===== config.mk =====
export PLATFORM = ihp-sg13g2
export DESIGN_NAME = countdown_timer_flat
export DESIGN_NICKNAME = d
export VERILOG_FILES = /design/src/rtl/countdown_timer_pkg.sv /design/src/rtl/countdown_timer_if.sv /design/src/rtl/countdown_timer.sv /design/src/flat_wrapper.sv
export SDC_FILE = /design/constraint.sdc
export NUM_CORES = 1
export LEC_CHECK = 0
export BUFFER_PORTS_ARGS = -buffer_cell sg13g2_buf_2
export CAP_MARGIN = 20
export CORE_AREA = 22 22 85 88
export DETAILED_ROUTE_END_ITERATION = 8
export DIE_AREA = 0 0 107 110
export HOLD_SLACK_MARGIN = 0.02
export SYNTH_ARGS = -nofsm -noshare
export SYNTH_HDL_FRONTEND = slang
export SYNTH_SLANG_ARGS = --single-unit

===== constraint.sdc =====
create_clock -name clk -period 1 [get_ports clk]
set_input_delay 0.2 -clock clk [delete_from_list [all_inputs] [get_ports clk]]
set_output_delay 0.2 -clock clk [all_outputs]
set_load 0.02 [all_outputs]

===== src/rtl/countdown_timer_pkg.sv =====
// Shared types and constants for the loadable countdown timer.
package countdown_timer_pkg;

    typedef enum logic {IDLE, RUN} state_t;

    localparam int unsigned CT_WIDTH_DEFAULT = 4;

endpackage


===== src/rtl/countdown_timer_if.sv =====
// Load handshake bundle: requester drives value/mode, timer answers with ready.
interface countdown_timer_if
    import countdown_timer_pkg::*;
#(
    parameter int unsigned WIDTH = CT_WIDTH_DEFAULT
);

    logic             load_valid;
    logic             load_ready;
    logic [WIDTH-1:0] load_value;
    logic             periodic;

    modport master (
        output load_valid,
        output load_value,
        output periodic,
        input  load_ready
    );

    modport slave (
        input  load_valid,
        input  load_value,
        input  periodic,
        output load_ready
    );

endinterface


===== src/rtl/countdown_timer.sv =====
// Loadable down-counter with one-shot/periodic modes and a one-cycle done pulse.
module countdown_timer
    import countdown_timer_pkg::*;
#(
    parameter int unsigned WIDTH = CT_WIDTH_DEFAULT
) (
    input  logic             clk,
    input  logic             rst,
    input  logic             en,
    input  logic             abort,
    countdown_timer_if.slave ld,
    output logic [WIDTH-1:0] count,
    output logic             busy,
    output logic             done
);

    state_t           state_q, state_d;
    logic [WIDTH-1:0] count_q, count_d;
    logic [WIDTH-1:0] reload_q, reload_d;
    logic             mode_q, mode_d;
    logic             done_q, done_d;
    logic             busy_q, ready_q;

    always_ff @(posedge clk) begin
        if (rst) begin
            state_q  <= IDLE;
            count_q  <= '0;
            reload_q <= '0;
            mode_q   <= 1'b0;
            done_q   <= 1'b0;
            busy_q   <= 1'b0;
            ready_q  <= 1'b1;
        end else begin
            state_q  <= state_d;
            count_q  <= count_d;
            reload_q <= reload_d;
            mode_q   <= mode_d;
            done_q   <= done_d;
            // busy/ready decoded from next state so they stay registered outputs
            busy_q   <= (state_d == RUN);
            ready_q  <= (state_d == IDLE);
        end
    end

    always_comb begin
        state_d  = state_q;
        count_d  = count_q;
        reload_d = reload_q;
        mode_d   = mode_q;
        done_d   = 1'b0;
        unique case (state_q)
            IDLE: begin
                if (ld.load_valid) begin
                    count_d  = ld.load_value;
                    reload_d = ld.load_value;
                    mode_d   = ld.periodic;
                    if (ld.load_value != '0) begin
                        state_d = RUN;
                    end else begin
                        done_d = 1'b1;
                    end
                end
            end
            RUN: begin
                if (abort) begin
                    state_d = IDLE;
                    count_d = '0;
                end else if (en) begin
                    if (count_q > WIDTH'(1)) begin
                        count_d = count_q - WIDTH'(1);
                    end else if (mode_q) begin
                        count_d = reload_q;
                        done_d  = 1'b1;
                    end else begin
                        count_d = '0;
                        done_d  = 1'b1;
                        state_d = IDLE;
                    end
                end
            end
            default: state_d = IDLE;
        endcase
    end

    assign count         = count_q;
    assign busy          = busy_q;
    assign done          = done_q;
    assign ld.load_ready = ready_q;

endmodule

===== src/flat_wrapper.sv =====
// flat-port wrapper written by rule: the top's interface ports become plain ports
module countdown_timer_flat import countdown_timer_pkg::*;
#(
    parameter int unsigned WIDTH = CT_WIDTH_DEFAULT
)
  (clk, rst, en, abort, count, busy, done, ld_load_valid, ld_load_value, ld_periodic, ld_load_ready);
  countdown_timer_if #(.WIDTH(WIDTH)) ld_i ();
  input  logic clk;
  input  logic rst;
  input  logic en;
  input  logic abort;
  output logic [WIDTH-1:0] count;
  output logic busy;
  output logic done;
  input wire logic [$bits(ld_i.load_valid)-1:0] ld_load_valid;
  input wire logic [$bits(ld_i.load_value)-1:0] ld_load_value;
  input wire logic [$bits(ld_i.periodic)-1:0] ld_periodic;
  output wire logic [$bits(ld_i.load_ready)-1:0] ld_load_ready;
  assign ld_i.load_valid = ld_load_valid;
  assign ld_i.load_value = ld_load_value;
  assign ld_i.periodic = ld_periodic;
  assign ld_load_ready = ld_i.load_ready;
  countdown_timer #(.WIDTH(WIDTH)) u_core (.clk(clk), .rst(rst), .en(en), .abort(abort), .ld(ld_i), .count(count), .busy(busy), .done(done));
endmodule

* After elaboration in Yosys (flattened, before gate mapping)
Cells that the tools add are included.
** Storage, ports and cells
- Bits in registers :: 12
- Bits of input ports :: 10
- Output and inout bits :: 7
- Logic and storage cells :: 34
** Cells by class
- $add $sub $neg :: 1
- Magnitude comparators :: 1
- Eq/ne operators :: 2
- Mux-type cells :: 19
- Bitwise gates (word level) :: 2
- Reductions and logical operators :: 3
** Operators with widths (count)
- two-way mux 4 bit :: 5
- two-way mux 1 bit :: 11
- case mux 4 bit (2 select lines) :: 1
- greater-than comparator 4 x 1 -> 1 bit (second input constant) :: 1
- case mux 1 bit (2 select lines) :: 2
- AND reduction 2 bit :: 2
- nonzero test 4 bit :: 1
- subtractor 4 x 1 -> 4 bit (second input constant) :: 1
- inequality test 3 bit (second input constant) :: 1
- inequality test 2 bit (second input constant) :: 1
- inverter 1 bit :: 2

* Logic depth before layout (Yosys ltp)
Gate-level depths: netlist of run 1.
- Depth after elaboration :: 6
- Gate-level depth with buffers :: 5
- Gate-level depth less buffers :: 4

* Least setup slack after synthesis of run 1
Ideal clock, no wire load.
- Path kind :: flip-flop to flip-flop
- Start :: reg, netlist name u_core.busy
- End :: reg u_core.count_q[3], in the netlist u_core.count[3]
- Setup time :: 0.139 ns
- Arrival :: 0.764 ns
- Slack :: 0.097 ns
- Cell stages (with the launch flop) :: 6
- Buffers on the path :: 1
- Period minus slack after synthesis :: 0.903 ns
- Cells stage by stage :: dfrbpq_1 nand2b_1 buf_2 o21ai_1 a21o_1 a221oi_1
** RTL lines
- end signal, assigned :: RTL line countdown_timer.sv:35 : count_q <= count_d;
- end, declared :: RTL line countdown_timer.sv:18 : logic [WIDTH-1:0] count_q, count_d;

* Worst setup path after layout of run 1
- Start :: reg u_core.count_q[3], in the netlist u_core.count[3]
- End :: reg u_core.count_q[0], in the netlist u_core.count[0]
** On the way
- Cells in the longest elaborated chain, start to end :: 5
** Ends and longest elaborated chain
- greater-than comparator 4 x 1 -> 1 bit :: RTL line countdown_timer.sv:69 : if (count_q > WIDTH'(1)) begin
- two-way mux 4 bit :: RTL line countdown_timer.sv:69
- two-way mux 4 bit :: RTL line countdown_timer.sv:68 : end else if (en) begin
- two-way mux 4 bit :: RTL line countdown_timer.sv:65 : if (abort) begin
- case mux 4 bit (2 select lines) :: RTL line countdown_timer.sv:51 : unique case (state_q)
Every way passes these cells. The select of a mux whose other input is x is not followed.
A chain may end at the register's enable or synchronous reset.

==> results of run 1 <==
-- sequential cells by signal, summed over array words and instances, names as in the netlist --
signal and count:
u_core.reload_q 4, u_core.done 1, u_core.count 4, u_core.busy 1, u_core.ld.load_ready 1, u_core.mode_q 1
-- Yosys cell counts (all sizes together) --
cell type | count | share of area
dfrbpq | 12 | 0.50
or2 | 1 | 0.0078
nand3b | 1 | 0.011
nand3 | 4 | 0.031
nand2 | 17 | 0.11
nand4 | 3 | 0.028
and2 | 1 | 0.0078
nor2b | 2 | 0.016
a221oi | 4 | 0.050
and3 | 1 | 0.011
a21oi | 7 | 0.054
nor4 | 1 | 0.0093
a21o | 2 | 0.022
buf | 2 | 0.014
inv | 4 | 0.019
o21ai | 8 | 0.062
nor2 | 1 | 0.0062
tiehi | 1 | 0.0062
nor3 | 1 | 0.014
nand2b | 3 | 0.023
-- worst max-delay path by stage --
| stage | slack, ns | to | cells after the start | startpoint |
|---|---|---|---|---|
| floorplan | 0.1 | u_core.count[3] | 5 | u_core.busy |
| global placement | 0.07 | u_core.count[0] | 4 | u_core.count[3] |
| detailed placement | 0.06 | u_core.count[2] | 4 | abort |
| CTS | 0.04 | u_core.count[2] | 3 | u_core.busy |
| global route | 0.02 | u_core.count[0] | 4 | u_core.count[3] |
| finish | 0.07 | u_core.count[0] | 4 | u_core.count[3] |
-- final cells by class --
cell class | count | area (um2)
fill | 271 | 2600
inverter | 4 | 21.8
clock buffer | 3 | 27.2
tie | 12 | 87.1
sequential | 12 | 588
multi-input combinational | 57 | 539
timing repair buffer | 20 | 174
-- per-layer routing --
| metal | part of all wire | routed length, um | track usage |
|---|---|---|---|
| Metal2 | 0.53 | 1240 | 0.0694 |
| Metal3 | 0.46 | 1080 | 0.0471 |
| Metal4 | 0.015 | 35 | 0 |
| Metal5 | 0 | 0 | 0 |
-- power breakdown --
| part | total [W] | internal [W] | switching [W] |
|---|---|---|---|
| Sequential | 0.000704 | 0.000682 | 0.0000214 |
| Clock | 0.000157 | 0.0000602 | 0.0000965 |
| Combinational | 0.000149 | 0.0000608 | 0.0000885 |
| Total | 0.00101 | 0.000803 | 0.000206 |
-- worst register-to-register path, delay by kind of cell, from the launching register on --
family           cells  stage delay (ns)
flip-flops           1             0.24
AO/OA/AOI/OAI        2             0.20
AND/OR/NAND/NOR      2             0.36
-- stage by stage --
| stage | instances | worst slack, ns | utilization | hold slack, ns |
|---|---|---|---|---|
| 6_report | 108 | 0.0718 | 0.356 | 0.185 |
| 5_1_grt | 108 | 0.0198 | 0.356 | 0.173 |
| 4_1_cts | 108 | 0.0351 | 0.355 | 0.175 |
| 3_5_place_dp | 105 | 0.0637 | 0.348 | 0.291 |
| 3_3_place_gp | 105 | 0.0722 | 0.348 | 0.288 |
| 2_1_floorplan | 87 | 0.0973 | - | 0.256 |
-- logic make-up after synthesis --
logic type / count (synthesis) / synth area share
AOI/OAI and AO/OA: 21 / 0.188
buffers and inverters: 6 / 0.0326
DFF: 12 / 0.503
other: 1 / 0.00621
and+or+nand+nor: 36 / 0.270
==> key figures, run 1 <==
Critical path
  • RR Endpoint: u_core.count[0]
  • CP max-delay cell: dfrbpq_1
  • Worst path max stage delay: between 0.2 and 0.25 ns
  • Worst r2r path cells: 4
  • CP top delay family: simple AND/OR/NAND/NOR gates
  • Crit path kind: register to register
  • Cell Chain, Critical Path: nor3_2 -> and3_1 -> o21ai_1 -> a221oi_1
  • CP Max Fanout: 6
  • Crit path DAT: ~0.96 ns
  • Buf/Inv on CP: 0
  • Setup crit end kind: register
  • Startpoint Class: register
  • Required @ worst endpoint: 1.03 ns
  • FF-to-FF Start: u_core.count[3]
  • Flop-to-flop setup slack: just over 0.07 ns

Die
  • Core box area: roughly 0.0040 mm2
  • Die Ht: 110 um
  • # IOs: 17
  • Tap cells: 0
  • Die area: 0.0118 mm2
  • Num rows: 17
  • DIE WIDTH: roughly 110 um
  • Starting Density: 0.289

Place
  • Hpwl dp: just under 2000 um
  • Number of buffers added on ports: 16
  • Final Wtd Congestion: 0.485
  • Cell Area, Placed: ~0.0014 mm2

Clocking
  • CTS Buf Count: 3
  • Clock Tree Root: buf_2
  • Postcts setup bufs: 0
  • CTS Hold Bufs: 0
  • PostCTS Resize Cnt: 0
  • Worst-Skew Late Latency: 0.17 ns
  • Clock transition at path regs: about 0.070 ns
  • CTS tree: built
  • Clock buffer depth: 2
  • TritonCTS Sinks: 12
  • Number of H-tree levels: 1

Final layout
  • Most frequent cells in the layout: buf_2, nand2_1, dfrbpq_1, tiehi, o21ai_1
  • Design area: roughly 0.0014 mm2
  • Share of layout cells above drive strength 1: 0.194
  • Commonest non-fill, non-tap cell in the layout: buf_2
  • Diode count: 0
  • Nets: 120
  • Syn-to-layout area delta: 23.0%

Routing
  • 1st-iter DRT viols: 30
  • Drt drc: 0
  • Routed WL: around 2400 um
  • Via count: 600
  • Via density: around 5.6
  • Antenna viol nets, final: 0
  • Avg WL per Cell: about 22 um
  • Initial DRT Pass Iterations: 4

Synthesis
  • Cell variety after synth: 21
  • Ys Warns: 1
  • Synth Cell Area: around 0.0012 mm2
  • Cell count after synthesis: between 70 and 80
  • Post-synthesis sequential area ratio: 0.503
  • Seq cells post-synth: 12
  • Syn Area/Cell: about 15 um2

Min path
  • Hold EP: u_core.count[3]
  • Hold Path Depth: 2
  • Hold wc startpoint: rst
  • Worst min path class: primary input to register

Job
  • Max-Cap Viols: 0

Global routing
  • Vias in the first global route: 623
  • Initial antenna violation count: 0
  • Pin count of the biggest net entering global routing: 9
  • Grt total ovfl: 0
  • First-pass GRT wire length: around 3700 um
  • GRT Total Usage: 0.0286

Timing
  • Fmax achieved: between 1000 and 1500 MHz
  • Max-fanout violation count: 0
  • Setup TNS: 0 ns
  • Final min period: slightly above 0.9 ns
  • Period utilisation layout: 0.928
  • Rel. slew slack: 0.924
  • Fin. max-slew vios: 0
  • Final hold vios: 0
  • Slew @ Worst Pin: approximately 0.19 ns
  • Clock Skews: between 0.0015 and 0.002 ns
  • Final setup viols: 0
  • RSZ-0062 raised after global routing: no

Power and ir drop
  • Lkg Pwr: around 170 nW
  • VDD IR-drop max: 3.20 mV
  • PD cells: between 700 and 800 mW/mm2
  • Total Power: between 0.001 and 0.0015 W

Status
  • Run status: finished clean
Note: power is estimated with default switching activity, not from simulation.
==> inputs of run 2 (changes only) <==
- CELL_PAD_IN_SITES_DETAIL_PLACEMENT: default -> 0
- CELL_PAD_IN_SITES_GLOBAL_PLACEMENT: default -> 1
- PLACE_DENSITY_LB_ADDON: default -> 0.1
==> run 2 against run 1 <==
Sequential power about the same. Combinational power up 5%. Utilization grew 0.36 points. Global-route usage grew 0.37 points. Clock skew up 0.0027 ns. Highest routed layer unchanged. Cell area grew 1.0%. Count of clock-buffer cells in the layout unchanged. Critical endpoint is now u_core.count[3]. Sequential share of layout area decreased by 0.41 points. Final cell count is 1.9% higher. Wire length is 5.3% higher.
==> key figures, run 2 (synthesized netlist as in run 1, its figures left out) <==
Status
  • Run status: finished clean

Power and ir drop
  • Clock power share: 0.155
  • P_int: a little over 0.0008 W
  • Sequential Power Share: 0.691
  • Combinational group share of total power: 0.154
  • VDD IR-drop max: approximately 2.2 mV
  • PD cells: approximately 700 mW/mm2
  • Lkg Pwr: 162 nW
  • Sw power: 0.000209 W
  • Sw Ratio: 0.206

Clocking
  • CTS Buf Count: 3
  • Worst-Skew Late Latency: around 0.17 ns
  • Clock transition at path regs: around 0.070 ns
  • Clock Tree Root: buf_2
  • Clock buffer depth: 2
  • Number of H-tree levels: 1
  • Postcts setup bufs: 0
  • TritonCTS Sinks: 12
  • CTS tree: built

Final layout
  • Nets: 122
  • Syn-to-layout area delta: 24.2%
  • Most frequent cells in the layout: buf_2, nand2_1, dfrbpq_1, tiehi, o21ai_1
  • Design area: 0.00145 mm2
  • Commonest non-fill, non-tap cell in the layout: buf_2
  • Finished Layout Cells: between 100 and 150
  • Share of layout cells above drive strength 1: 0.191
  • Diode count: 0

Critical path
  • RR Endpoint: u_core.count[3]
  • CP Max Fanout: 5
  • FF-to-FF Start: u_core.count[1]
  • Crit path DAT: 0.95 ns
  • Worst r2r path cells: 4
  • Flop-to-flop setup slack: 0.08 ns
  • Setup crit end kind: register
  • Required @ worst endpoint: just over 1 ns
  • Startpoint Class: register
  • Crit path kind: register to register

Timing
  • Final setup viols: 0
  • Max-fanout violation count: 0
  • Period utilisation layout: 0.918
  • Final min period: 0.918 ns
  • Fmax achieved: 1090 MHz
  • Final hold vios: 0
  • Rel. slew slack: 0.918
  • RSZ-0062 raised after global routing: no
  • Worst hold margin: approximately 0.18 ns
  • Slew @ Worst Pin: 0.207 ns
  • Setup TNS: 0 ns
  • Fin. max-slew vios: 0
  • Clock Skews: 0.00424 ns

Die
  • Die Ht: 110 um
  • Starting Density: 0.289
  • Tap cells: 0
  • # IOs: 17
  • Die area: 0.0118 mm2
  • Num rows: 17
  • DIE WIDTH: between 100 and 150 um
  • Core box area: a little over 0.004 mm2

Routing
  • Avg WL per Cell: about 23 um
  • WL Metal2: 1300 um
  • Metal3 wire len: 1160 um
  • 1st-iter DRT viols: 40
  • Antenna viol nets, final: 0
  • Via count: 608
  • Metal4 routed WL: 15 um
  • Via density: ~5.5
  • Initial DRT Pass Iterations: 4
  • Routed WL: about 2500 um
  • Drt drc: 0

Global routing
  • Pin count of the biggest net entering global routing: 9
  • Grt total ovfl: 0
  • Initial antenna violation count: 0
  • First-pass GRT wire length: ~4000 um
  • Vias in the first global route: between 600 and 700
  • GRT Total Usage: 0.0323

Place
  • Final Wtd Congestion: between 0.4 and 0.5
  • Hpwl dp: 2050 um
  • Number of buffers added on ports: 16
  • Cell Area, Placed: about 0.0014 mm2
  • Placed cells: 107

Min path
  • Hold EP: u_core.count[1]
  • Worst min path class: primary input to register
  • Hold wc startpoint: rst
  • Hold Path Depth: 2

Job
  • Max-Cap Viols: 0
-- run 2: power groups by stage --
stage	clock network [W]	logic, W	registers [W]
6_report	0.000157	0.000156	0.000702
5_1_grt	0.000185	0.000175	0.000704
4_1_cts	0.000171	0.000157	0.000702
3_5_place_dp	0	0.000156	0.000716
3_3_place_gp	0	0.000157	0.000715
2_1_floorplan	0	0.0000824	0.000723
-- run 2: final cells by class --
type | count | area (um2)
fill | 288 | 2590
sequential | 12 | 588
multi-input combinational | 57 | 539
timing repair buffer | 22 | 189
tie | 12 | 87.1
clock buffer | 3 | 27.2
inverter | 4 | 21.8
-- run 2: critical path, cell delays in order (launching register included) --
cell and delay [ns]:
dfrbpq_1 0.23, inv_1 0.11, nand4_1 0.16, a21o_1 0.15
a221oi_1 0.13
-- run 2: repair_timing --
action / CTS / global route
hold buffers: 0 / 0
setup endpoints to repair: 0 / 3
endpoints found under the hold margin: 0 / 0
gates resized for setup: 0 / 1
-- run 2: worst max-delay path by stage --
stage	start	to	slack [ns]
3_3_place_gp	en	u_core.count[3]	0.09
4_1_cts	u_core.count[1]	u_core.count[3]	0.06
2_1_floorplan	u_core.busy	u_core.count[3]	0.1
3_5_place_dp	abort	u_core.count[2]	0.1
5_1_grt	u_core.count[1]	u_core.count[3]	0.0007
6_report	u_core.count[1]	u_core.count[3]	0.08
-- run 2: through the flow --
step           power (W)   util  setup slack [ns]
6_report         0.00102  0.359            0.0824
5_1_grt          0.00106  0.359          0.000682
4_1_cts          0.00103  0.358            0.0648
3_5_place_dp    0.000872  0.352            0.0963
3_3_place_gp    0.000872  0.352            0.0912
2_1_floorplan   0.000805      -            0.0973
-- run 2: layer usage --
layer / share of wire / global-route usage / vias to the layer above
Metal1: - / - / 336
Metal2: 0.53 / 0.0756 / 268
Metal3: 0.47 / 0.0554 / 4
Metal4: 0.0061 / 0 / 0
Metal5: 0 / 0 / -
==> inputs of run 3 (changes only) <==
- SETUP_SLACK_MARGIN: default -> 0.1
==> run 3 against run 2 <==
Wire length rose by 4.0%. Sequential power increased by 0.6%. Global-route usage about the same. Final cell count increased by 4.5%. Non-clock buffer count up 4. Largest power group unchanged. Flip-flop and latch count stayed put. Die area stayed put.
==> key figures, run 3 (synthesized netlist as in run 1, its figures left out) <==
Status
  • Run status: finished clean

Die
  • DIE WIDTH: around 110 um
  • Die area: 0.0118 mm2
  • # IOs: 17
  • Starting Density: 0.289
  • Die Ht: around 110 um
  • Core box area: roughly 0.004 mm2
  • Tap cells: 0
  • Num rows: 17

Final layout
  • Fin util: 0.371
  • Most frequent cells in the layout: buf_2, nand2_1, tiehi
  • Nets: approximately 130
  • Commonest non-fill, non-tap cell in the layout: buf_2
  • Diode count: 0
  • Share of layout cells above drive strength 1: 0.235
  • Design area: roughly 0.0015 mm2
  • Syn-to-layout area delta: 28.3%
  • Finished Layout Cells: about 120

Critical path
  • RR Endpoint: u_core.count[2]
  • Crit path DAT: between 0.9 and 1 ns
  • Crit path kind: register to register
  • FF-to-FF Start: u_core.count[3]
  • CP Max Fanout: 5
  • CP max-delay cell: dfrbpq_2
  • Worst r2r path cells: 5
  • Buf/Inv on CP: 1
  • Setup crit end kind: register
  • CP top delay family: simple AND/OR/NAND/NOR gates
  • Required @ worst endpoint: about 1.0 ns
  • Flop-to-flop setup slack: approximately 0.11 ns
  • Worst path max stage delay: 0.22 ns
  • Cell Chain, Critical Path: buf_1 -> nand3b_1 -> nand3_1 -> nand4_1 -> a221oi_1
  • Startpoint Class: register

Place
  • Cell Area, Placed: about 0.0014 mm2
  • Hpwl dp: around 2100 um
  • Placed cells: around 110
  • Number of buffers added on ports: 16
  • Post-placement setup slack: approximately 0.09 ns
  • Final Wtd Congestion: 0.487

Routing
  • Metal3 wire len: roughly 1200 um
  • Metal4 routed WL: 14 um
  • Avg WL per Cell: between 20 and 25 um
  • Drt drc: 0
  • 1st-iter DRT viols: 34
  • Initial DRT Pass Iterations: 2
  • Via count: a little over 600
  • Via density: 5.35
  • WL Metal2: between 1000 and 1500 um
  • Routed WL: approximately 2600 um
  • Antenna viol nets, final: 0

Power and ir drop
  • PD cells: between 600 and 700 mW/mm2
  • VDD IR-drop max: between 4 and 5 mV
  • Lkg Pwr: 160 nW

Global routing
  • GRT Total Usage: 0.0321
  • Initial antenna violation count: 0
  • Vias in the first global route: 699
  • First-pass GRT wire length: around 4000 um
  • Pin count of the biggest net entering global routing: 9
  • Grt total ovfl: 0

Timing
  • Fin. max-slew vios: 0
  • Rel. slew slack: 0.924
  • Slew @ Worst Pin: 0.190 ns
  • RSZ-0062 raised after global routing: yes
  • Setup TNS: 0 ns
  • Setup WS post-layout: approximately 0.11 ns
  • Final hold vios: 0
  • Final setup viols: 0
  • Max-fanout violation count: 0
  • Period utilisation layout: 0.891
  • Fmax achieved: ~1100 MHz
  • Final min period: 0.891 ns
  • Clock Skews: roughly 0.0024 ns

Min path
  • Worst min path class: primary input to register
  • Hold wc startpoint: rst
  • Hold EP: u_core.count[3]
  • Hold Path Depth: 2

Clocking
  • CTS Buf Count: 3
  • Worst-Skew Late Latency: around 0.17 ns
  • Clock transition at path regs: approximately 0.070 ns
  • CTS Hold Bufs: 0
  • Clock buffer depth: 2
  • Number of H-tree levels: 1
  • TritonCTS Sinks: 12
  • Clock Tree Root: buf_2
  • CTS tree: built

Job
  • Max-Cap Viols: 0
-- run 3: cell count changes in the layout (fill, tap and decap cells not counted), sizes merged --
cell,previous run,this run
buf,25,30
-- run 3: power breakdown --
part	switching (W)	internal [W]
combinational	0.0000950	0.0000702
clock	0.000105	0.0000714
sequential	0.0000209	0.000685
total	0.000221	0.000827
-- run 3: how the worst max path moves through the flow --
stage                 endpoint  slack [ns]       startpoint  cells after the start
3_3_place_gp   u_core.count[3]        0.09  u_core.count[1]                      4
6_report       u_core.count[2]        0.11  u_core.count[3]                      5
5_1_grt        u_core.count[0]        0.06  u_core.count[3]                      4
2_1_floorplan  u_core.count[3]        0.13      u_core.busy                      5
4_1_cts        u_core.count[0]        0.10      u_core.busy                      4
3_5_place_dp   u_core.count[3]        0.09            abort                      5
-- run 3: worst reg2reg max path, stage by stage (launching register included) --
cell      delay, ns
dfrbpq_2       0.22
buf_1          0.08
nand3b_1       0.13
nand3_1        0.08
nand4_1        0.11
a221oi_1       0.14
-- run 3: layer usage --
metal	vias to the layer above	track usage	share of wire
Metal5	-	0	0
Metal4	0	0	0.0054
Metal3	4	0.0564	0.48
Metal2	269	0.0735	0.51
Metal1	342	-	-
-- run 3: final cells by class --
type / instances / area (um2)
tie: 12 / 87.1
fill: 285 / 2540
clock buffer: 4 / 34.5
timing repair buffer: 26 / 220
sequential: 12 / 595
multi-input combinational: 57 / 539
inverter: 4 / 23.6
-- run 3: repair_timing --
item,4_1_cts,5_1_grt
setup buffers,0,3
cloned,0,0
pin swaps,0,5
hold endpoints to repair,0,0
setup endpoints to repair,1,6
gates resized for setup,1,5
-- run 3: through the flow --
step / total power, W / hold slack [ns]
after floorplan: 0.000806 / 0.256
after global placement: 0.000875 / 0.295
after detailed placement: 0.000874 / 0.301
after CTS: 0.00105 / 0.169
after global routing: 0.00109 / 0.168
final: 0.00105 / 0.178
